This run uses the ASAP7 PDK with modified .lib files. The gates' delay, capacitance and power values were changed, so the results differ from those of the original ASAP7. The other PDK files (.lef, .gds, wire RC) are unchanged.

<file path="config.mk">
export PLATFORM = asap7
export DESIGN_NAME = pc_sequencer
export DESIGN_NICKNAME = d
export VERILOG_FILES = /design/src/rtl/pc_sequencer.sv
export SDC_FILE = /design/constraint.sdc
export NUM_CORES = 1
export LEC_CHECK = 0
export ABC_AREA = 1
export BUFFER_PORTS_ARGS = -buffer_cell BUFx3_ASAP7_75t_R
export CAP_MARGIN = 40
export CORE_AREA = 0.8 0.8 23.1 23.3
export CORNER = WC
export CTS_CLUSTER_SIZE = 24
export DETAILED_ROUTE_END_ITERATION = 6
export DIE_AREA = 0 0 23.9 24.1
export PLACE_DENSITY_LB_ADDON = 0.25
export SKIP_LAST_GASP = 1
export SYNTH_ARGS = -nofsm -noshare
export SYNTH_HDL_FRONTEND = slang
export SYNTH_SLANG_ARGS = --single-unit
export WC_NLDM_LIB_FILES = /design/modified/asap7sc7p5t_AO_RVT_SS_nldm_211120.lib /design/modified/asap7sc7p5t_INVBUF_RVT_SS_nldm_220122.lib /design/modified/asap7sc7p5t_OA_RVT_SS_nldm_211120.lib /design/modified/asap7sc7p5t_SIMPLE_RVT_SS_nldm_211120.lib /design/modified/asap7sc7p5t_SEQ_RVT_SS_nldm_220123.lib
</file>
<file path="constraint.sdc">
# times in ps, capacitances in fF
create_clock -name clk -period 1453 [get_ports clk]
set_clock_uncertainty 20 [all_clocks]
set_input_delay 72.65 -clock clk [delete_from_list [all_inputs] [get_ports clk]]
set_output_delay 72.65 -clock clk [all_outputs]
set_load 10 [all_outputs]
</file>
<file path="src/rtl/pc_sequencer.sv">
// Fetch-side program counter sequencer: owns the PC, issues imem requests, sequences stall/redirect/flush bubbles.
// Latency: imem_req one cycle after reset release; fetch_valid/fetch_pc one cycle after imem_ack; FLUSH_CYCLES bubbles per redirect.
// Backpressure: an outstanding request waits indefinitely for imem_ack; stall only gates the issue of the next request.
module pc_sequencer #(
    parameter logic [63:0] RESET_PC     = 64'd40,
    parameter int unsigned FLUSH_CYCLES = 2
) (
    input  logic        clk,
    input  logic        rst,
    input  logic        stall,
    input  logic        branch_valid,
    input  logic        branch_taken,
    input  logic [63:0] branch_pc,
    input  logic [63:0] branch_offset,
    input  logic        imem_ack,
    output logic        imem_req,
    output logic [63:0] imem_addr,
    output logic [63:0] pc_out,
    output logic        fetch_valid,
    output logic [63:0] fetch_pc,
    output logic        flush,
    output logic        pc_sel
);

    typedef enum logic [1:0] {
        IDLE  = 2'd0,
        REQ   = 2'd1,
        HOLD  = 2'd2,
        FLUSH = 2'd3
    } state_t;

    localparam logic [3:0] FLUSH_INIT = 4'(FLUSH_CYCLES - 1);

    state_t      state_q, state_d;
    logic [63:0] pc_q, pc_d;
    logic [3:0]  cnt_q, cnt_d;
    logic        fetch_vld_d;
    logic [63:0] fetch_pc_d;
    logic        pc_sel_d;

    logic        redirect;
    logic [63:0] target;

    assign redirect = branch_valid & branch_taken;
    // Offset arrives unshifted from imm gen; halfword-scale it here, wrapping mod 2^64.
    assign target   = branch_pc + {branch_offset[62:0], 1'b0};

    always_ff @(posedge clk) begin
        if (rst) begin
            state_q     <= IDLE;
            pc_q        <= RESET_PC;
            cnt_q       <= 4'd0;
            fetch_valid <= 1'b0;
            fetch_pc    <= 64'd0;
            pc_sel      <= 1'b0;
        end else begin
            state_q     <= state_d;
            pc_q        <= pc_d;
            cnt_q       <= cnt_d;
            fetch_valid <= fetch_vld_d;
            fetch_pc    <= fetch_pc_d;
            pc_sel      <= pc_sel_d;
        end
    end

    always_comb begin
        state_d     = state_q;
        pc_d        = pc_q;
        cnt_d       = cnt_q;
        fetch_vld_d = 1'b0;
        fetch_pc_d  = fetch_pc;
        pc_sel_d    = 1'b0;

        // Redirect beats ack beats stall; a same-cycle ack is dropped along with the old path.
        if (redirect) begin
            pc_d     = target;
            pc_sel_d = 1'b1;
            cnt_d    = FLUSH_INIT;
            state_d  = FLUSH;
        end else begin
            unique case (state_q)
                IDLE: begin
                    state_d = stall ? HOLD : REQ;
                end
                REQ: begin
                    if (imem_ack) begin
                        fetch_vld_d = 1'b1;
                        fetch_pc_d  = pc_q;
                        pc_d        = pc_q + 64'd4;
                        state_d     = stall ? HOLD : REQ;
                    end
                end
                HOLD: begin
                    if (!stall) begin
                        state_d = REQ;
                    end
                end
                FLUSH: begin
                    if (cnt_q == 4'd0) begin
                        state_d = stall ? HOLD : REQ;
                    end else begin
                        cnt_d = cnt_q - 4'd1;
                    end
                end
                default: begin
                    state_d = IDLE;
                end
            endcase
        end
    end

    assign imem_req  = (state_q == REQ);
    assign imem_addr = pc_q;
    assign pc_out    = pc_q;
    assign flush     = (state_q == FLUSH);

endmodule

</file>
<file path="asap7_excerpts/config.mk">
# From asap7/config.mk (excerpt)
# A value set with ?= is a default, which the design's own settings replace.
export DONT_USE_CELLS          = *x1p*_ASAP7* *xp*_ASAP7*
export DONT_USE_CELLS          += SDF* ICG*
export MIN_ROUTING_LAYER       ?= M2
export MIN_CLK_ROUTING_LAYER   ?= M4
export MAX_ROUTING_LAYER       ?= M7
</file>
<file path="asap7_excerpts/tech.lef">
# From asap7/lef/asap7_tech_1x_201209.lef (excerpt)
LAYER M2
  TYPE ROUTING ;
  DIRECTION HORIZONTAL ;
  WIDTH 0.018 ;
  PITCH 0.045 0.036 ;
END M2
LAYER M3
  TYPE ROUTING ;
  DIRECTION VERTICAL ;
  PITCH 0.036 ;
  WIDTH 0.018 ;
END M3
LAYER M4
  TYPE ROUTING ;
  DIRECTION HORIZONTAL ;
  PITCH 0.048 ;
  WIDTH 0.024 ;
END M4
LAYER M5
  TYPE ROUTING ;
  DIRECTION VERTICAL ;
  PITCH 0.048 ;
  WIDTH 0.024 ;
END M5
LAYER M6
  TYPE ROUTING ;
  DIRECTION HORIZONTAL ;
  PITCH 0.064 ;
  WIDTH 0.032 ;
END M6
LAYER M7
  TYPE ROUTING ;
  DIRECTION VERTICAL ;
  PITCH 0.064 ;
  WIDTH 0.032 ;
  TYPE ROUTING ;
  DIRECTION VERTICAL ;
END M7
# From asap7/lef/asap7sc7p5t_28_R_1x_220121a.lef (excerpt)
SITE asap7sc7p5t
  CLASS CORE ;
  SIZE 0.054 BY 0.270 ;
END asap7sc7p5t
</file>
<file path="asap7_excerpts/setRC.tcl">
# From asap7/setRC.tcl (excerpt)
# Resistance in kohm and capacitance in fF, per um of wire. Final timing uses extracted values instead.
set_layer_rc -layer M2 -resistance 4.62311E-02 -capacitance 1.84542E-01
set_layer_rc -layer M3 -resistance 3.63251E-02 -capacitance 1.53955E-01
set_layer_rc -layer M4 -resistance 2.03083E-02 -capacitance 1.89434E-01
set_layer_rc -layer M5 -resistance 1.93005E-02 -capacitance 1.71593E-01
set_layer_rc -layer M6 -resistance 1.18619E-02 -capacitance 1.76146E-01
set_layer_rc -layer M7 -resistance 1.25311E-02 -capacitance 1.47030E-01
set_wire_rc -signal -resistance 3.23151E-02 -capacitance 1.73323E-01
set_wire_rc -clock -resistance 5.13971E-02 -capacitance 1.44549E-01
</file>
<file path="asap7_excerpts/modified/cells.lib">
/* modified .lib (not the original values) */
/* Excerpt of the modified library that the flow read. Cells: for some kinds of gate, the type with
   the most instances after synthesis of the first run. Some cells of the worst setup path after
   synthesis of the first run are included. Delay tables are given for some arcs of that path, cut
   to the rows and columns near its slews and loads. Where several tables fit an arc's edges, the
   slowest sets its delay; tables that set no delay on this path are left out. Further tables are
   examples, with their first few index points only. Units and nominal conditions, the same in each
   file, are given once. Everything else is left out. */
/* /design/modified/asap7sc7p5t_AO_RVT_SS_nldm_211120.lib (modified) */
library (asap7sc7p5t_AO_RVT_SS_nldm_211120) {
  delay_model : table_lookup;
  capacitive_load_unit (1,ff);
  leakage_power_unit : "1pW";
  time_unit : "1ps";
  voltage_unit : "1V";
  input_threshold_pct_fall : 50;
  input_threshold_pct_rise : 50;
  nom_voltage : 0.63;
  output_threshold_pct_fall : 50;
  output_threshold_pct_rise : 50;
  slew_lower_threshold_pct_fall : 10;
  slew_lower_threshold_pct_rise : 10;
  slew_upper_threshold_pct_fall : 90;
  slew_upper_threshold_pct_rise : 90;
  lu_table_template (delay_template_7x7_x1) {
    variable_1 : input_net_transition;
    variable_2 : total_output_net_capacitance;
  }
  power_lut_template (power_template_7x7_x1) {
    variable_1 : input_transition_time;
    variable_2 : total_output_net_capacitance;
  }
  cell (AOI21x1_ASAP7_75t_R) {
    area : 0.11664;
    leakage_power () {
      value : 2423.75;
    }
    pin (Y) {
      direction : output;
      function : "(!A1 * !B) + (!A2 * !B)";
      timing () {
        related_pin : "A2";
        timing_sense : negative_unate;
        timing_type : combinational;
        cell_rise (delay_template_7x7_x1) {
          index_1 ("10, 20");
          index_2 ("0.36, 0.72");
          values ( \
            "12.3777, 14.4662", \
            "14.6174, 16.7517" \
          );
        }
      }
      internal_power () {
        related_pin : "B";
        when : "(!A1 * !A2)";
        rise_power (power_template_7x7_x1) {
          index_1 ("5, 10");
          index_2 ("0.36, 0.72, 1.44");
          values ( \
            "0.152496, 0.154363, 0.156179", \
            "0.149867, 0.150858, 0.153428" \
          );
        }
      }
    }
    pin (A1) {
      direction : input;
      capacitance : 1.00886;
    }
    pin (A2) {
      direction : input;
      capacitance : 0.867645;
    }
    pin (B) {
      direction : input;
      capacitance : 1.04502;
    }
  }
}
/* /design/modified/asap7sc7p5t_INVBUF_RVT_SS_nldm_220122.lib (modified) */
library (asap7sc7p5t_INVBUF_RVT_SS_nldm_211120) {
  lu_table_template (delay_template_7x7_x1) {
    variable_1 : input_net_transition;
    variable_2 : total_output_net_capacitance;
  }
  cell (BUFx2_ASAP7_75t_R) {
    area : 0.0729;
    leakage_power () {
      value : 3564.35;
    }
    pin (Y) {
      direction : output;
      function : "A";
    }
    pin (A) {
      direction : input;
      capacitance : 0.5065;
    }
  }
  cell (BUFx6f_ASAP7_75t_R) {
    area : 0.1458;
    pin (Y) {
      direction : output;
      function : "A";
      timing () {
        related_pin : "A";
        timing_sense : positive_unate;
        timing_type : combinational;
        cell_rise (delay_template_7x7_x1) {
          index_1 ("10, 20, 40");
          index_2 ("5.76, 11.52, 23.04");
          values ( \
            "23.3961, 29.3274, 40.6579", \
            "26.5634, 32.494, 43.7997", \
            "32.4063, 38.4224, 49.7201" \
          );
        }
      }
    }
    pin (A) {
      direction : input;
      capacitance : 1.11924;
    }
  }
  cell (INVx1_ASAP7_75t_R) {
    area : 0.04374;
    leakage_power () {
      value : 1364.81;
    }
    pin (Y) {
      direction : output;
      function : "!A";
    }
    pin (A) {
      direction : input;
      capacitance : 0.723457;
    }
  }
  cell (INVx3_ASAP7_75t_R) {
    area : 0.0729;
    pin (Y) {
      direction : output;
      function : "!A";
      timing () {
        related_pin : "A";
        timing_sense : negative_unate;
        timing_type : combinational;
        cell_rise (delay_template_7x7_x1) {
          index_1 ("40, 80, 160");
          index_2 ("5.76, 11.52, 23.04");
          values ( \
            "24.3544, 34.5804, 54.4522", \
            "32.8304, 46.1617, 66.7086", \
            "43.9231, 62.6102, 89.7998" \
          );
        }
      }
    }
    pin (A) {
      direction : input;
      capacitance : 2.05271;
    }
  }
}
/* /design/modified/asap7sc7p5t_OA_RVT_SS_nldm_211120.lib (modified) */
library (asap7sc7p5t_OA_RVT_SS_nldm_211120) {
  lu_table_template (delay_template_7x7_x1) {
    variable_1 : input_net_transition;
    variable_2 : total_output_net_capacitance;
  }
  cell (OA21x2_ASAP7_75t_R) {
    area : 0.10206;
    leakage_power () {
      value : 3893.26;
    }
    pin (Y) {
      direction : output;
      function : "(A1 * B) + (A2 * B)";
      timing () {
        related_pin : "A1";
        timing_sense : positive_unate;
        timing_type : combinational;
        cell_rise (delay_template_7x7_x1) {
          index_1 ("5, 10, 20");
          index_2 ("1.44, 2.88, 5.76");
          values ( \
            "33.821, 40.3194, 51.6618", \
            "35.5358, 42.0432, 53.3893", \
            "39.4024, 45.8788, 57.2335" \
          );
        }
      }
    }
    pin (A1) {
      direction : input;
      capacitance : 0.477095;
    }
    pin (A2) {
      direction : input;
      capacitance : 0.504919;
    }
    pin (B) {
      direction : input;
      capacitance : 0.494395;
    }
  }
}
/* /design/modified/asap7sc7p5t_SIMPLE_RVT_SS_nldm_211120.lib (modified) */
library (asap7sc7p5t_SIMPLE_RVT_SS_nldm_211120) {
  lu_table_template (delay_template_7x7_x1) {
    variable_1 : input_net_transition;
    variable_2 : total_output_net_capacitance;
  }
  power_lut_template (power_template_7x7_x1) {
    variable_1 : input_transition_time;
    variable_2 : total_output_net_capacitance;
  }
  cell (AND2x2_ASAP7_75t_R) {
    area : 0.08748;
    leakage_power () {
      value : 5036.37;
    }
    pin (Y) {
      direction : output;
      function : "(A * B)";
    }
    pin (A) {
      direction : input;
      capacitance : 0.443021;
    }
    pin (B) {
      direction : input;
      capacitance : 0.485484;
    }
  }
  cell (AND3x2_ASAP7_75t_R) {
    area : 0.10206;
    pin (Y) {
      direction : output;
      function : "(A * B * C)";
      timing () {
        related_pin : "A";
        timing_sense : positive_unate;
        timing_type : combinational;
        cell_rise (delay_template_7x7_x1) {
          index_1 ("20, 40, 80");
          index_2 ("2.88, 5.76");
          values ( \
            "44.9675, 54.9265", \
            "50.6632, 60.6305", \
            "60.5776, 70.5696" \
          );
        }
      }
    }
    pin (A) {
      direction : input;
      capacitance : 0.542587;
    }
    pin (B) {
      direction : input;
      capacitance : 0.504387;
    }
    pin (C) {
      direction : input;
      capacitance : 0.5368;
    }
  }
  cell (FAx1_ASAP7_75t_R) {
    area : 0.20412;
    leakage_power () {
      value : 3592.59;
    }
    pin (CON) {
      direction : output;
      function : "(!A * !B) + (!A * !CI) + (!B * !CI)";
      timing () {
        related_pin : "A";
        timing_sense : negative_unate;
        timing_type : combinational;
        cell_rise (delay_template_7x7_x1) {
          index_1 ("5, 10, 20");
          index_2 ("0.72, 1.44, 2.88");
          values ( \
            "32.2168, 42.5232, 62.963", \
            "34.0986, 44.4366, 64.9253", \
            "37.4228, 47.7975, 68.267" \
          );
        }
      }
    }
    pin (SN) {
      direction : output;
      function : "(A * B * !CI) + (A * !B * CI) + (!A * B * CI) + (!A * !B * !CI)";
    }
    pin (A) {
      direction : input;
      capacitance : 1.93363;
    }
    pin (B) {
      direction : input;
      capacitance : 2.11574;
    }
    pin (CI) {
      direction : input;
      capacitance : 1.60551;
    }
  }
  cell (NAND2x1_ASAP7_75t_R) {
    area : 0.08748;
    leakage_power () {
      value : 1478.86;
    }
    pin (Y) {
      direction : output;
      function : "(!A) + (!B)";
      internal_power () {
        related_pin : "B";
        rise_power (power_template_7x7_x1) {
          index_1 ("5, 10, 20");
          index_2 ("0.72, 1.44, 2.88");
          values ( \
            "0.136254, 0.140516, 0.143616", \
            "0.130658, 0.135994, 0.13969", \
            "0.126313, 0.129191, 0.134579" \
          );
        }
      }
    }
    pin (A) {
      direction : input;
      capacitance : 1.07288;
    }
    pin (B) {
      direction : input;
      capacitance : 1.07236;
    }
  }
  cell (NAND3x2_ASAP7_75t_R) {
    area : 0.2916;
    pin (Y) {
      direction : output;
      function : "(!A) + (!B) + (!C)";
      timing () {
        related_pin : "C";
        timing_sense : negative_unate;
        timing_type : combinational;
        cell_fall (delay_template_7x7_x1) {
          index_1 ("5, 10, 20");
          index_2 ("2.88, 5.76");
          values ( \
            "13.9243, 19.3623", \
            "15.2569, 20.709", \
            "17.44, 22.9089" \
          );
        }
      }
    }
    pin (A) {
      direction : input;
      capacitance : 2.862;
    }
    pin (B) {
      direction : input;
      capacitance : 2.79475;
    }
    pin (C) {
      direction : input;
      capacitance : 2.55927;
    }
  }
  cell (NOR2x1_ASAP7_75t_R) {
    area : 0.08748;
    leakage_power () {
      value : 2596.86;
    }
    pin (Y) {
      direction : output;
      function : "(!A * !B)";
    }
    pin (A) {
      direction : input;
      capacitance : 0.874391;
    }
    pin (B) {
      direction : input;
      capacitance : 0.888758;
    }
  }
  cell (NOR2x2_ASAP7_75t_R) {
    area : 0.1458;
    pin (Y) {
      direction : output;
      function : "(!A * !B)";
      timing () {
        related_pin : "B";
        timing_sense : negative_unate;
        timing_type : combinational;
        cell_rise (delay_template_7x7_x1) {
          index_1 ("10, 20, 40");
          index_2 ("5.76, 11.52");
          values ( \
            "32.9527, 54.702", \
            "36.3658, 58.1417", \
            "43.831, 65.6917" \
          );
        }
      }
    }
    pin (A) {
      direction : input;
      capacitance : 1.68342;
    }
    pin (B) {
      direction : input;
      capacitance : 1.79231;
    }
  }
  cell (OR3x1_ASAP7_75t_R) {
    area : 0.08748;
    leakage_power () {
      value : 2066.99;
    }
    pin (Y) {
      direction : output;
      function : "(A) + (B) + (C)";
      timing () {
        related_pin : "A";
        timing_sense : positive_unate;
        timing_type : combinational;
        cell_rise (delay_template_7x7_x1) {
          index_1 ("5, 10, 20");
          index_2 ("0.72, 1.44");
          values ( \
            "28.2987, 35.4677", \
            "30.8641, 38.0684", \
            "35.9803, 43.1464" \
          );
        }
      }
    }
    pin (A) {
      direction : input;
      capacitance : 0.659015;
    }
    pin (B) {
      direction : input;
      capacitance : 0.613084;
    }
    pin (C) {
      direction : input;
      capacitance : 0.613709;
    }
  }
  cell (XOR2x2_ASAP7_75t_R) {
    area : 0.16038;
    leakage_power () {
      value : 8162.99;
    }
    pin (Y) {
      direction : output;
      function : "(A * !B) + (!A * B)";
      timing () {
        related_pin : "A";
        timing_sense : negative_unate;
        timing_type : combinational;
        when : "B";
        cell_fall (delay_template_7x7_x1) {
          index_1 ("10, 20");
          index_2 ("1.44, 2.88, 5.76");
          values ( \
            "35.1561, 39.0534, 45.7598", \
            "37.7885, 41.7156, 48.4638" \
          );
        }
      }
    }
    pin (A) {
      direction : input;
      capacitance : 1.1099;
    }
    pin (B) {
      direction : input;
      capacitance : 1.18051;
    }
  }
}
/* /design/modified/asap7sc7p5t_SEQ_RVT_SS_nldm_220123.lib (modified) */
library (asap7sc7p5t_SEQ_RVT_SS_nldm_220123) {
  lu_table_template (delay_template_7x7) {
    variable_1 : input_net_transition;
    variable_2 : total_output_net_capacitance;
  }
  power_lut_template (passive_power_template_7x1) {
    variable_1 : input_transition_time;
  }
  cell (DFFHQNx1_ASAP7_75t_R) {
    area : 0.2916;
    leakage_power () {
      value : 5068.67;
    }
    pin (QN) {
      direction : output;
      function : "IQN";
      timing () {
        related_pin : "CLK";
        timing_sense : non_unate;
        timing_type : rising_edge;
        cell_fall (delay_template_7x7) {
          index_1 ("5, 10");
          index_2 ("2.88, 5.76");
          values ( \
            "118.332, 143.273", \
            "120.718, 145.667" \
          );
        }
      }
    }
    pin (CLK) {
      direction : input;
      capacitance : 0.576163;
      internal_power () {
        when : "(!D * !QN)";
        fall_power (passive_power_template_7x1) {
          index_1 ("5, 10, 20");
          values ( \
            "0.297859, 0.296471, 0.293767" \
          );
        }
      }
    }
    pin (D) {
      direction : input;
      capacitance : 0.676897;
    }
    ff (IQN,IQNN) {
      clocked_on : "CLK";
      next_state : "!D";
    }
  }
}
</file>
# results with the modified .lib
======== The excerpt's cells in the synthesized netlist of the first run ========
cells by type
  cell type         count  total area (sq um)
  INVx1             380    16.621
  AOI21x1           282    32.892
  NAND2x1           213    18.633
  NOR2x1            159    13.909
  OA21x2            156    15.921
  DFFHQNx1          136    39.658
  BUFx2             124    9.040
  AND2x2            99     8.661
  XOR2x2            86     13.793
  NOR2x2            25     3.645
  AND3x2            3      0.306
  OR3x1             3      0.262
  INVx3             2      0.146
  NAND3x2           1      0.292
  FAx1              1      0.204
  BUFx6f            1      0.146
  other types (29)  417    47.006
  all cells         2088   221.135

======== Worst setup path after synthesis of the first run, arc by arc ========
No wires, ideal clock.
launch
  path kind ............................... flip-flop to flip-flop
  clock arrival at the launching flip-flop .. 0.0 ps
arc by arc
  cell type  pins       transitions   slew at the input (ps)  fanout  load (fF)  cell delay (ps)
  DFFHQNx1   CLK to QN  rise to fall  0.0                     4       4.41       129.2
  INVx3      A to Y     fall to rise  90.5                    4       12.12      49.4
  AND3x1     A to Y     rise to rise  62.3                    1       1.12       45.5
  BUFx6f     A to Y     rise to rise  24.3                    7       6.53       28.6
  NAND3x2    C to Y     rise to fall  19.4                    5       4.76       20.9
  NOR2x2     B to Y     fall to rise  37.0                    9       5.97       43.5
  AND3x2     A to Y     rise to rise  62.3                    4       2.98       56.5
  AND2x4     B to Y     rise to rise  30.9                    4       3.38       32.4
  XOR2x2     A to Y     rise to fall  18.1                    1       0.50       34.7
  AO21x1     A1 to Y    fall to fall  13.2                    1       0.87       29.3
  AOI21x1    A2 to Y    fall to rise  15.4                    1       0.68       15.4
at the end point
  arrival time ............................ 485.5 ps
  data required time ...................... 1393.7 ps
  slack ................................... 908.1 ps

# results with the modified .lib
==> metrics.md, run 1 <==
| Metric | Value |
|---|---|
| Antenna Nets Post-Route | `0` |
| I/O pins | `330` |
| Initial Util | `0.444` |
| Sequential area share after synthesis | `0.179` |
| Slew HR | `0.217` |
| Hold Path Depth | `3` |
| Hold Crit Class | `primary input to flip-flop` |
| Wire length of the first global-routing pass | `8700 µm` |
| Vias per cell | `7.09` |
| Vert. Die Dim | `24.1 µm` |
| Final setup vio count | `0` |
| DRT iter0 DRCs | `approximately 200` |
| Post-DP HPWL | `4840 µm` |
| Drt total wl | `roughly 5700 µm` |
| Area Growth Syn to Fin | `14.6%` |
| Seq. cell area | `39.7 µm²` |
| Cell count after synthesis | `2,088` |
| Clock-pin slew on the worst setup and hold paths | `18 ps` |
| Cell Chain, Critical Path | `INVx1, AND3x1, AND2x2, INVx2, BUFx2, OA21x2, OA21x2` |
| Layout Nets | `2,451` |
| Tot GR Track Use | `0.120` |
| CTS resizes | `0` |
| CTS root buf | `BUFx8` |
| Reg2reg start | `state_q[0]` |
| Worst setup EP type | `flip-flop` |
| R2r setup slk | `between 700 and 800 ps` |
| GPL Wtd Cong | `about 0.60` |
| Worst Path Max Fanout | `39` |
| CTS tree | `done` |
| FMAX | `1470 MHz` |
| Post-Route Utilization | `0.508` |
| Final worst path period share | `0.468` |
| Antenna diodes | `0` |
| Syn Nets | `2,223` |
| Yosys warning total | `1` |
| Worst R2R Path Depth | `7` |
| Crit path DAT | `~730 ps` |
| Clock Latency Late Sink | `101 ps` |
| Max_cap viols | `0` |
| Die Wd | `23.9 µm` |
| Congestion Overflow GR | `0` |
| # clock sinks | `roughly 140` |
| IO buf count | `328` |
| Crit-path max cell delay | `126 ps` |
| Placed cell areas | `246 µm²` |
| Fin crit period | `680 ps` |
| CTS Buf Count | `17` |
| Reg2Reg Capture Point | `fetch_pc[50]` |
| Setup TNS | `0 ps` |
| CTS max path bufs | `2` |
| Total power | `between 0.0003 and 0.0004 W` |
| Crit Path Class | `flip-flop to flip-flop` |
| Crit path top cell by count | `OA21x2` |
| Area occupied by multi-input gates | `154 µm²` |
| Syn avg cell area | `between 0.1 and 0.15 µm²` |
| Hold Fails Final Rpt | `0` |
| CP startpoint | `state_q[0]` |
| Finished Layout Cells | `2,495` |
| Core Box Area | `499 µm²` |
| Drt pass-1 iters | `3` |
| Worst setup SP type | `flip-flop` |
| Die ar. | `576 µm²` |
| Share of cells above drive strength 1 | `0.351` |
| Row cnt | `83` |
| Crit path required time | `1502 ps` |
| Mapped Area | `221 µm²` |
| Drt wl/cell | `roughly 2.3 µm` |
| Max VDD drop | `roughly 0.9 mV` |
| DRC | `0` |
| FILL cells | `2,781` |
| Hold path startpoint | `branch_taken` |
| RSZ-0062 raised after global routing | `false` |
| Vias in the first global route | `around 16,000` |
| H-tree depth | `4` |
| Max-slew violation count | `0` |
| Worst Tran Pin Value | `about 250 ps` |
| Pwr dens | `about 1500 nW/µm²` |
| Synthesized flop and latch total | `136` |
| # placed instances | `2,459` |
| Yosys cell types | `45` |
| Final non-filler cell area | `254 µm²` |
| Critical-path top delay cell | `DFFHQNx1` |
| P_leak | `5690 nW` |
| Hold path endpoint | `imem_addr[10]` |
| Run status | `completed` |
| Largest net degree at the start of global routing | `64` |
| DR vias | `17,700` |
area by class of cell:
cell class,instances,area share
clock inverters,11,0.00357
clock buffers,21,0.0256
flip-flops and latches,136,0.156
multi-input cells,1429,0.609
well taps,166,0.0191
repair buffers,340,0.118
inverters,392,0.0687
what timing repair did:
action / CTS / global route
hold endpoints to repair: 2 / 0
setup buffers: 0 / 0
hold buffers: 4 / 0
report_power, final:
group	leakage [nW]	internal, W	switching [W]
clock	297	0.0000787	0.0000480
combinational	4810	0.0000541	0.000124
sequential	590	0.0000651	0.00000581
routing by layer:
layer	up-vias	track usage	wire, µm
M6	0	0	0
M2	9512	0.288	2290
M5	0	0.0283	177
M4	191	0.0339	580
M7	-	0	0
M1	7066	-	-
M3	932	0.233	2640
stage by stage:
stage          hold slack (ps)  setup WS [ps]
2_1_floorplan             59.9            908
3_3_place_gp              81.3            771
3_5_place_dp              82.0            764
4_1_cts                   2.63            783
5_1_grt                   2.84            750
6_report                  6.25            773
cell families after synthesis:
kind of cell / count (synthesis) / share of synthesized area
xor+xnor: 93 / 0.0677
simple gates: 619 / 0.271
fa+ha+maj: 1 / 0.000923
buf+inv: 523 / 0.123
flops: 136 / 0.179
compound gates: 716 / 0.358
cells in the mapped netlist (all sizes together):
| library cell | count | share of area |
|---|---|---|
| AOI221 | 5 | 0.0046 |
| NAND2 | 243 | 0.10 |
| XNOR2 | 5 | 0.0038 |
| AND5 | 2 | 0.0011 |
| OR2 | 1 | 0.00040 |
| AO221 | 1 | 0.00066 |
| FA | 1 | 0.00092 |
| NOR3 | 2 | 0.0015 |
| AOI22 | 1 | 0.00066 |
| DFFHQN | 136 | 0.18 |
| AOI211 | 12 | 0.0095 |
| OA211 | 15 | 0.0079 |
| AOI21 | 282 | 0.15 |
| OAI21 | 111 | 0.059 |
| AO22 | 2 | 0.0012 |
| AO211 | 3 | 0.0032 |
| AO31 | 1 | 0.0011 |
| AND4 | 11 | 0.0051 |
| AO21 | 127 | 0.050 |
| INV | 392 | 0.078 |
| AND2 | 102 | 0.041 |
| NAND3 | 20 | 0.015 |
| OR3 | 3 | 0.0012 |
| OA21 | 156 | 0.072 |
| XOR2 | 88 | 0.064 |
| NOR2 | 184 | 0.079 |
| BUF | 131 | 0.044 |
| AND3 | 51 | 0.022 |
layout by cell type, fill, tap and decap left out, types with 5 or more instances in the layout:
cell type  count
AND2x2        99
AND3x1        45
AND4x1        10
AO21x1       126
AOI211x1      12
AOI21x1      282
AOI221x1       5
BUFx16f       17
BUFx2          9
BUFx3        329
DFFHQNx1     136
INVx1        377
INVx2         11
INVx3         10
NAND2x1      213
NAND2x2       30
NAND3x1       19
NOR2x1       159
NOR2x2        25
OA211x2       15
OA21x2       156
OAI21x1      111
XOR2x2        86
worst max-delay path, delay by kind of cell (launching register included):
family                 cells  cell delay, ps
AOI/OAI and AO/OA          2             113
buffers and inverters      3             246
DFF                        1             126
and+or+nand+nor            2             112
how the worst max path moves through the flow:
stage / to / slack, ps / depth (start not counted)
2_1_floorplan: imem_addr[46] / 908 / 10
3_3_place_gp: fetch_pc[50] / 771 / 8
3_5_place_dp: fetch_pc[50] / 764 / 8
4_1_cts: fetch_pc[50] / 783 / 7
5_1_grt: fetch_pc[50] / 750 / 7
6_report: fetch_pc[50] / 773 / 7
state kept, by name, indices dropped and copies added, names as in the netlist:
name / flops
cnt_q: 4
state_q: 2
imem_addr: 64
fetch_pc: 64
pc_sel: 1
fetch_valid: 1
(Power assumes the default switching activity.)
==> run 2: changes to the inputs <==
clock period = 632 ps   (was 1453 ps; I/O delays follow)
# results with the modified .lib
==> run 2 against run 1 <==
Net effect: critical path depth is 3 higher; total power is 140% higher; non-clock buffer count is 72 higher; clock power increased to 2.5 times the previous value.
==> metrics.md, run 2 (same netlist as run 1, synthesis figures left out) <==
| Metric | Value |
|---|---|
| Crit Path Class | `flip-flop to flip-flop` |
| Drt pass-1 iters | `4 (+1)` |
| Antenna Nets Post-Route | `0 (unchanged)` |
| Slew HR | `0.361 (+0.144)` |
| Largest net degree at the start of global routing | `64 (unchanged)` |
| Most frequent cells in the layout | `INVx1, BUFx3, AOI21x1` |
| GRT M2 Usage | `0.300 (+0.0117)` |
| Sw Pwr | `0.000405 W (+130%)` |
| RSZ-0062 raised after global routing | `false` |
| Max_cap viols | `0 (unchanged)` |
| CTS tree | `done` |
| Core Box Area | `499 µm² (unchanged)` |
| Run status | `completed` |
| H-tree depth | `4 (unchanged)` |
| Internal power | `0.000494 W (+150%)` |
| Fin crit period | `594 ps (-86.8 ps)` |
| DRC | `0 (unchanged)` |
| Clock-pin slew on the worst setup and hold paths | `17 ps (about the same)` |
| Setup TNS | `0 ps (unchanged)` |
| Max-slew violation count | `0 (unchanged)` |
| Row cnt | `83 (unchanged)` |
| FMAX | `1680 MHz (+15%)` |
| Worst hold slack | `1.84 ps (-4.41 ps)` |
| CTS max path bufs | `2 (unchanged)` |
| Wire length of the first global-routing pass | `8860 µm (+1.9%)` |
| DR vias | `17,900 (+1.4%)` |
| Max VDD drop | `2.02 mV (+120%)` |
| GR Layer Usage M4 | `0.0339 (-0.0000680)` |
| Crit path DAT | `648 ps (-81 ps)` |
| Worst setup EP type | `flip-flop` |
| Commonest non-fill, non-tap cell in the layout | `INVx1` |
| Layout Nets | `2,523 (+2.9%)` |
| Clock Latency Late Sink | `103 ps (+2 ps)` |
| Worst setup SP type | `flip-flop` |
| GPL Wtd Cong | `0.587 (-1.8%)` |
| Placed cell areas | `246 µm² (+0.18%)` |
| CTS resizes | `0 (unchanged)` |
| Vert. Die Dim | `24.1 µm (unchanged)` |
| Hold Crit Class | `primary input to flip-flop` |
| CTS Buf Count | `17 (unchanged)` |
| Switching Share | `0.448 (-0.0186)` |
| Congestion Overflow GR | `0 (unchanged)` |
| Die ar. | `576 µm² (unchanged)` |
| Final setup vio count | `0 (unchanged)` |
| Share of cells above drive strength 1 | `0.371 (+0.0195)` |
| DRT iter0 DRCs | `231 (+18%)` |
| Worst Path Max Fanout | `9 (-77%)` |
| Die Wd | `23.9 µm (unchanged)` |
| Area Growth Syn to Fin | `17.4%` |
| # clock sinks | `136 (unchanged)` |
| CTS root buf | `BUFx8` |
| Clock power frac | `0.352 (+0.019)` |
| Sequential power share | `0.181 (-0.007)` |
| Initial Util | `0.444 (unchanged)` |
| Combinational Power Share | `0.468 (-0.012)` |
| Most used routing layer | `M2` |
| Vias per cell | `6.99 (-1.4%)` |
| Antenna diodes | `0 (unchanged)` |
| Vias in the first global route | `16,800 (+2.5%)` |
| IO buf count | `328 (unchanged)` |
| Drt total wl | `5800 µm (+2.0%)` |
| Post-DP HPWL | `4870 µm (+0.66%)` |
| Pwr dens | `3490 nW/µm² (+130%)` |
| P_leak | `5880 nW (+3.2%)` |
| Final worst path period share | `0.939 (+0.471)` |
| I/O pins | `330 (unchanged)` |
| Tot GR Track Use | `0.122 (+0.00195)` |
| Crit path required time | `686 ps (-816 ps)` |
| Drt wl/cell | `2.26 µm (-0.89%)` |
| Hold Fails Final Rpt | `0 (unchanged)` |
| GR Util M3 | `0.233 (-0.000569)` |
| Final non-filler cell area | `260 µm² (+2.4%)` |
| Worst Tran Pin Value | `204 ps (-46.2 ps)` |
[run 2: changes by cell type in the layout (fill, tap and decap cells not counted), sizes merged]
cell and change:
BUF +79, INV -7
[run 2: area by class of cell]
type	instances	area [µm²]
fillers	2790	239
clock buffers	28	7.90
inverters	392	17.4
well taps	166	4.84
clock inverters	4	0.321
flip-flops and latches	136	39.7
repair buffers	412	35.1
multi-input cells	1429	154
[run 2: worst max-delay path: stages (launching register included)]
cell and delay [ps]:
DFFHQNx1 142, INVx3 27, AND3x1 78, NAND3x2 34, NOR2x2 51, AND3x2 64, AND2x4 35, XOR2x2 35
AO21x1 30, AOI21x1 16, BUFx2 24
[run 2: path summary, 6_finish.rpt]
check | cells after the start | to | slack (ps) | startpoint
worst max-delay path | 10 | imem_addr[46] | 38 | imem_addr[2]
worst min-delay path | 4 | pc_sel | 2 | branch_taken
worst max register to register | 10 | imem_addr[46] | 38 | imem_addr[2]
worst min register to register | 2 | imem_addr[62] | 94 | imem_addr[62]
[run 2: power groups by stage]
stage	clock network [W]	registers [W]	logic, W
6_report	0.000318	0.000163	0.000423
5_1_grt	0.000329	0.000164	0.000442
4_1_cts	0.000321	0.000163	0.000425
3_5_place_dp	0	0.000167	0.000416
3_3_place_gp	0	0.000166	0.000413
2_1_floorplan	0	0.000165	0.000330
[run 2: metal layers]
metal	up-vias	wire [µm]
M6	0	0
M3	939	2640
M5	2	178
M1	7210	-
M4	190	588
M2	9608	2390
M7	-	0
[run 2: per-stage QoR]
step	setup slack, ps	std cells	total power (W)	util
floorplan	87.1	2088	0.000495	-
global placement	74.6	2466	0.000579	0.494
detailed placement	65.9	2466	0.000582	0.494
CTS	43.0	2567	0.000909	0.521
global route	22.1	2567	0.000935	0.521
finish	38.4	2567	0.000905	0.521
[run 2: timing repair]
| item | 4_1_cts | 5_1_grt |
|---|---|---|
| setup buffers | 0 | 0 |
| endpoints found under the hold margin | 42 | 0 |
| hold buffers | 69 | 0 |
==> run 3: changes to the inputs <==
ABC_AREA = default   (was 1)
CORE_AREA = 0.8 0.8 21.6 21.8   (was 0.8 0.8 23.1 23.3)
DIE_AREA = 0 0 22.4 22.6   (was 0 0 23.9 24.1)
GPL_TIMING_DRIVEN = 1   (was default)
RECOVER_POWER = 50   (was default)
# results with the modified .lib
==> run 3 against run 2 <==
Net effect: largest power group unchanged; register-to-register slack worse by 310 ps; hold slack improved by 4.9 ps; die area decreased by 12%; maximum frequency shrank 35%; total power fell by 17%; utilization grew 1.4 points; via count decreased by 4.9%; non-clock buffer count grew 157; clock power down 25%; wire length down 9.1%; sequential power decreased by 6%; count of clock-buffer cells in the layout down 2; the run now ends with negative setup slack unresolved.
==> metrics.md, run 3 <==
| Metric | Value |
|---|---|
| Crit path required time | `711 ps (+25 ps)` |
| Largest area contributor in the netlist | `DFFHQNx1` |
| Initial Util | `0.444 (about the same)` |
| Die ar. | `506 µm² (-12%)` |
| Antenna diodes | `0 (unchanged)` |
| CTS tree | `done` |
| Placed cell areas | `217 µm² (-12%)` |
| Die Wd | `22.4 µm (-6.3%)` |
| Most frequent cells in the layout | `BUFx2, AO21x1, BUFx3` |
| Mapped Area | `192 µm² (-13%)` |
| Seq. cell area | `39.7 µm² (unchanged)` |
| Drt wl/cell | `2.39 µm (+5.8%)` |
| FMAX | `1100 MHz (-35%)` |
| P_leak | `5540 nW (-5.7%)` |
| Clock Latency Late Sink | `113 ps (+10 ps)` |
| Most frequent cells after synthesis | `AO21x1, BUFx2, INVx1` |
| CTS Buf Count | `17 (unchanged)` |
| Cell Chain, Critical Path | `OR4x2, OR5x2, OR4x2, BUFx3, OR4x1, OR4x1, AO21x1, AND4x1, OA21x2, OR4x1` |
| Run status | `finished, violations left` |
| Row cnt | `77 (-7.2%)` |
| Hold Crit Class | `primary input to flip-flop` |
| Sequential area share after synthesis | `0.207 (+0.0275)` |
| Layout Nets | `2,173 (-14%)` |
| Syn Nets | `1,809 (-19%)` |
| Post-Route Utilization | `0.534 (+0.0137)` |
| Max-slew violation count | `0 (unchanged)` |
| Max VDD drop | `2.55 mV (+27%)` |
| Area occupied by multi-input gates | `129 µm² (-16%)` |
| Tot GR Track Use | `0.122 (+0.000302)` |
| Final worst path period share | `1.44 (+0.496)` |
| Clock power frac | `0.318 (-0.034)` |
| Max_cap viols | `0 (unchanged)` |
| Ranking of synthesized cells by area | `DFFHQNx1, AO21x1, BUFx2` |
| Worst setup EP type | `flip-flop` |
| FILL cells | `2,414 (-13%)` |
| DRT iter0 DRCs | `486 (+110%)` |
| Sequential power share | `0.205 (+0.024)` |
| Fin crit period | `907 ps (+313 ps)` |
| Post-synthesis async set-or-reset flop share | `0 (unchanged)` |
| Combinational Power Share | `0.477 (+0.009)` |
| Ys flop type | `DFFHQNx1` |
| DR vias | `17,100 (-4.9%)` |
| Syn avg cell area | `0.115 µm² (+8.1%)` |
| Hold Fails Final Rpt | `0 (unchanged)` |
| Slew HR | `0.313 (-0.0483)` |
| Pwr dens | `3250 nW/µm² (-6.8%)` |
| Family with the most delay on the worst path | `simple AND/OR/NAND/NOR gates` |
| Post-DP HPWL | `4260 µm (-12%)` |
| DRC | `0 (unchanged)` |
| Critical-path top delay cell | `OR5x2` |
| I/O pins | `330 (unchanged)` |
| Crit-path max cell delay | `131 ps (-10 ps)` |
| Crit path top cell by count | `OR4x1` |
| Vias in the first global route | `15,100 (-10%)` |
| Antenna Nets Post-Route | `0 (unchanged)` |
| Worst slack at placement | `-286 ps (-352 ps)` |
| CTS root buf | `BUFx4` |
| Clock-pin slew on the worst setup and hold paths | `21 ps (+4 ps)` |
| # clock sinks | `136 (unchanged)` |
| GPL Wtd Cong | `0.606 (+3.3%)` |
| Yosys warning total | `1 (unchanged)` |
| Synthesized flop and latch total | `136 (unchanged)` |
| Drt pass-1 iters | `4 (unchanged)` |
| Drt total wl | `5270 µm (-9.1%)` |
| Worst setup SP type | `flip-flop` |
| Congestion Overflow GR | `0 (unchanged)` |
| Largest net degree at the start of global routing | `64 (unchanged)` |
| Final worst slack | `-275 ps (-313 ps)` |
| Yosys cell types | `44 (-2.2%)` |
| Crit Path Class | `flip-flop to flip-flop` |
| Most frequent cell after synthesis | `AO21x1` |
| Wire length of the first global-routing pass | `7960 µm (-10%)` |
| Post-synth top area share | `0.207 (+0.0275)` |
| Share of cells above drive strength 1 | `0.567 (+0.196)` |
| H-tree depth | `4 (unchanged)` |
| Vias per cell | `7.74 (+11%)` |
| Core Box Area | `432 µm² (-13%)` |
| IO buf count | `328 (unchanged)` |
| Failing checks | `negative setup slack` |
| CTS max path bufs | `2 (unchanged)` |
| Area Growth Syn to Fin | `20.4%` |
| Worst Path Max Fanout | `4 (-5)` |
| Final non-filler cell area | `231 µm² (-11%)` |
| Switching Share | `0.426 (-0.0221)` |
| Crit path DAT | `986 ps (+338 ps)` |
| Sw Pwr | `0.000319 W (-21%)` |
| WP buf/inv | `1 (-1)` |
| Cell count after synthesis | `1,674 (-20%)` |
| RSZ-0062 raised after global routing | `true` |
| Internal power | `0.000425 W (-14%)` |
| Final setup vio count | `52 (+52)` |
| Worst Tran Pin Value | `220 ps (+15.5 ps)` |
| Commonest non-fill, non-tap cell in the layout | `BUFx2` |
| Vert. Die Dim | `22.6 µm (-6.2%)` |
run 3: area by class of cell:
cell class,count,area share
Timing Repair Buffer,569,0.196
Tap cell,154,0.0194
Inverter,150,0.0285
Sequential cell,136,0.172
Clock inverter,6,0.00196
Multi-Input combinational cell,1164,0.559
Clock buffer,26,0.0236
run 3: worst reg2reg max path: stages (launching register included):
cell,delay [ps]
DFFHQNx1,105
OR4x2,115
OR5x2,132
OR4x2,128
BUFx3,37
OR4x1,87
OR4x1,96
AO21x1,42
AND4x1,29
OA21x2,28
OR4x1,77
run 3: kinds of logic (layout without fill, tap and decap cells):
kind of cell / after synthesis / after routing / share of synthesized area
simple gates: 449 / 449 / 0.216
buf+inv: 374 / 751 / 0.120
xor+xnor: 148 / 148 / 0.124
compound gates: 514 / 514 / 0.297
flops: 136 / 136 / 0.207
fa+ha+maj: 53 / 53 / 0.0367
run 3: stage by stage:
step	std cells	setup TNS, ps	total power, W	hold WS [ps]
global route	2205	-10671	0.000774	0.000180
finish	2205	-9856	0.000750	6.77
detailed placement	2048	-9795	0.000505	66.0
CTS	2199	-9777	0.000757	0.195
global placement	2048	-9502	0.000503	61.8
floorplan	1674	-10522	0.000427	43.1
run 3: repair_timing:
| item | CTS | global route |
|---|---|---|
| endpoints found under the setup margin | 52 | 52 |
| gates resized for setup | 21 | 14 |
| hold buffers | 107 | 3 |
| pin swaps | 31 | 25 |
| endpoints found under the hold margin | 43 | 3 |
| setup buffers | 12 | 9 |
run 3: power groups by stage:
stage / Clock (W) / Sequential (W) / Combinational, W
finish: 0.000239 / 0.000154 / 0.000358
global route: 0.000249 / 0.000154 / 0.000371
CTS: 0.000241 / 0.000153 / 0.000363
detailed placement: 0 / 0.000158 / 0.000347
global placement: 0 / 0.000157 / 0.000346
floorplan: 0 / 0.000162 / 0.000265
run 3: path summary, 6_finish.rpt:
check,startpoint,endpoint,slack (ps),cells past startpoint
hold / removal,branch_taken,imem_addr[54],7,5
setup / recovery,imem_addr[5],imem_addr[51],-275,10
hold reg to reg,cnt_q[2],cnt_q[3],111,2
setup reg to reg,imem_addr[5],imem_addr[51],-275,10
run 3: per-layer routing:
layer | vias to the layer above | part of all wire | GRT usage | routed length, µm
M2 | 9232 | 0.42 | 0.308 | 2210
M7 | - | 0 | 0 | 0
M4 | 187 | 0.11 | 0.0355 | 555
M1 | 6511 | - | - | -
M5 | 2 | 0.028 | 0.0274 | 148
M6 | 0 | 0.00019 | 0 | 1
M3 | 1134 | 0.45 | 0.226 | 2360
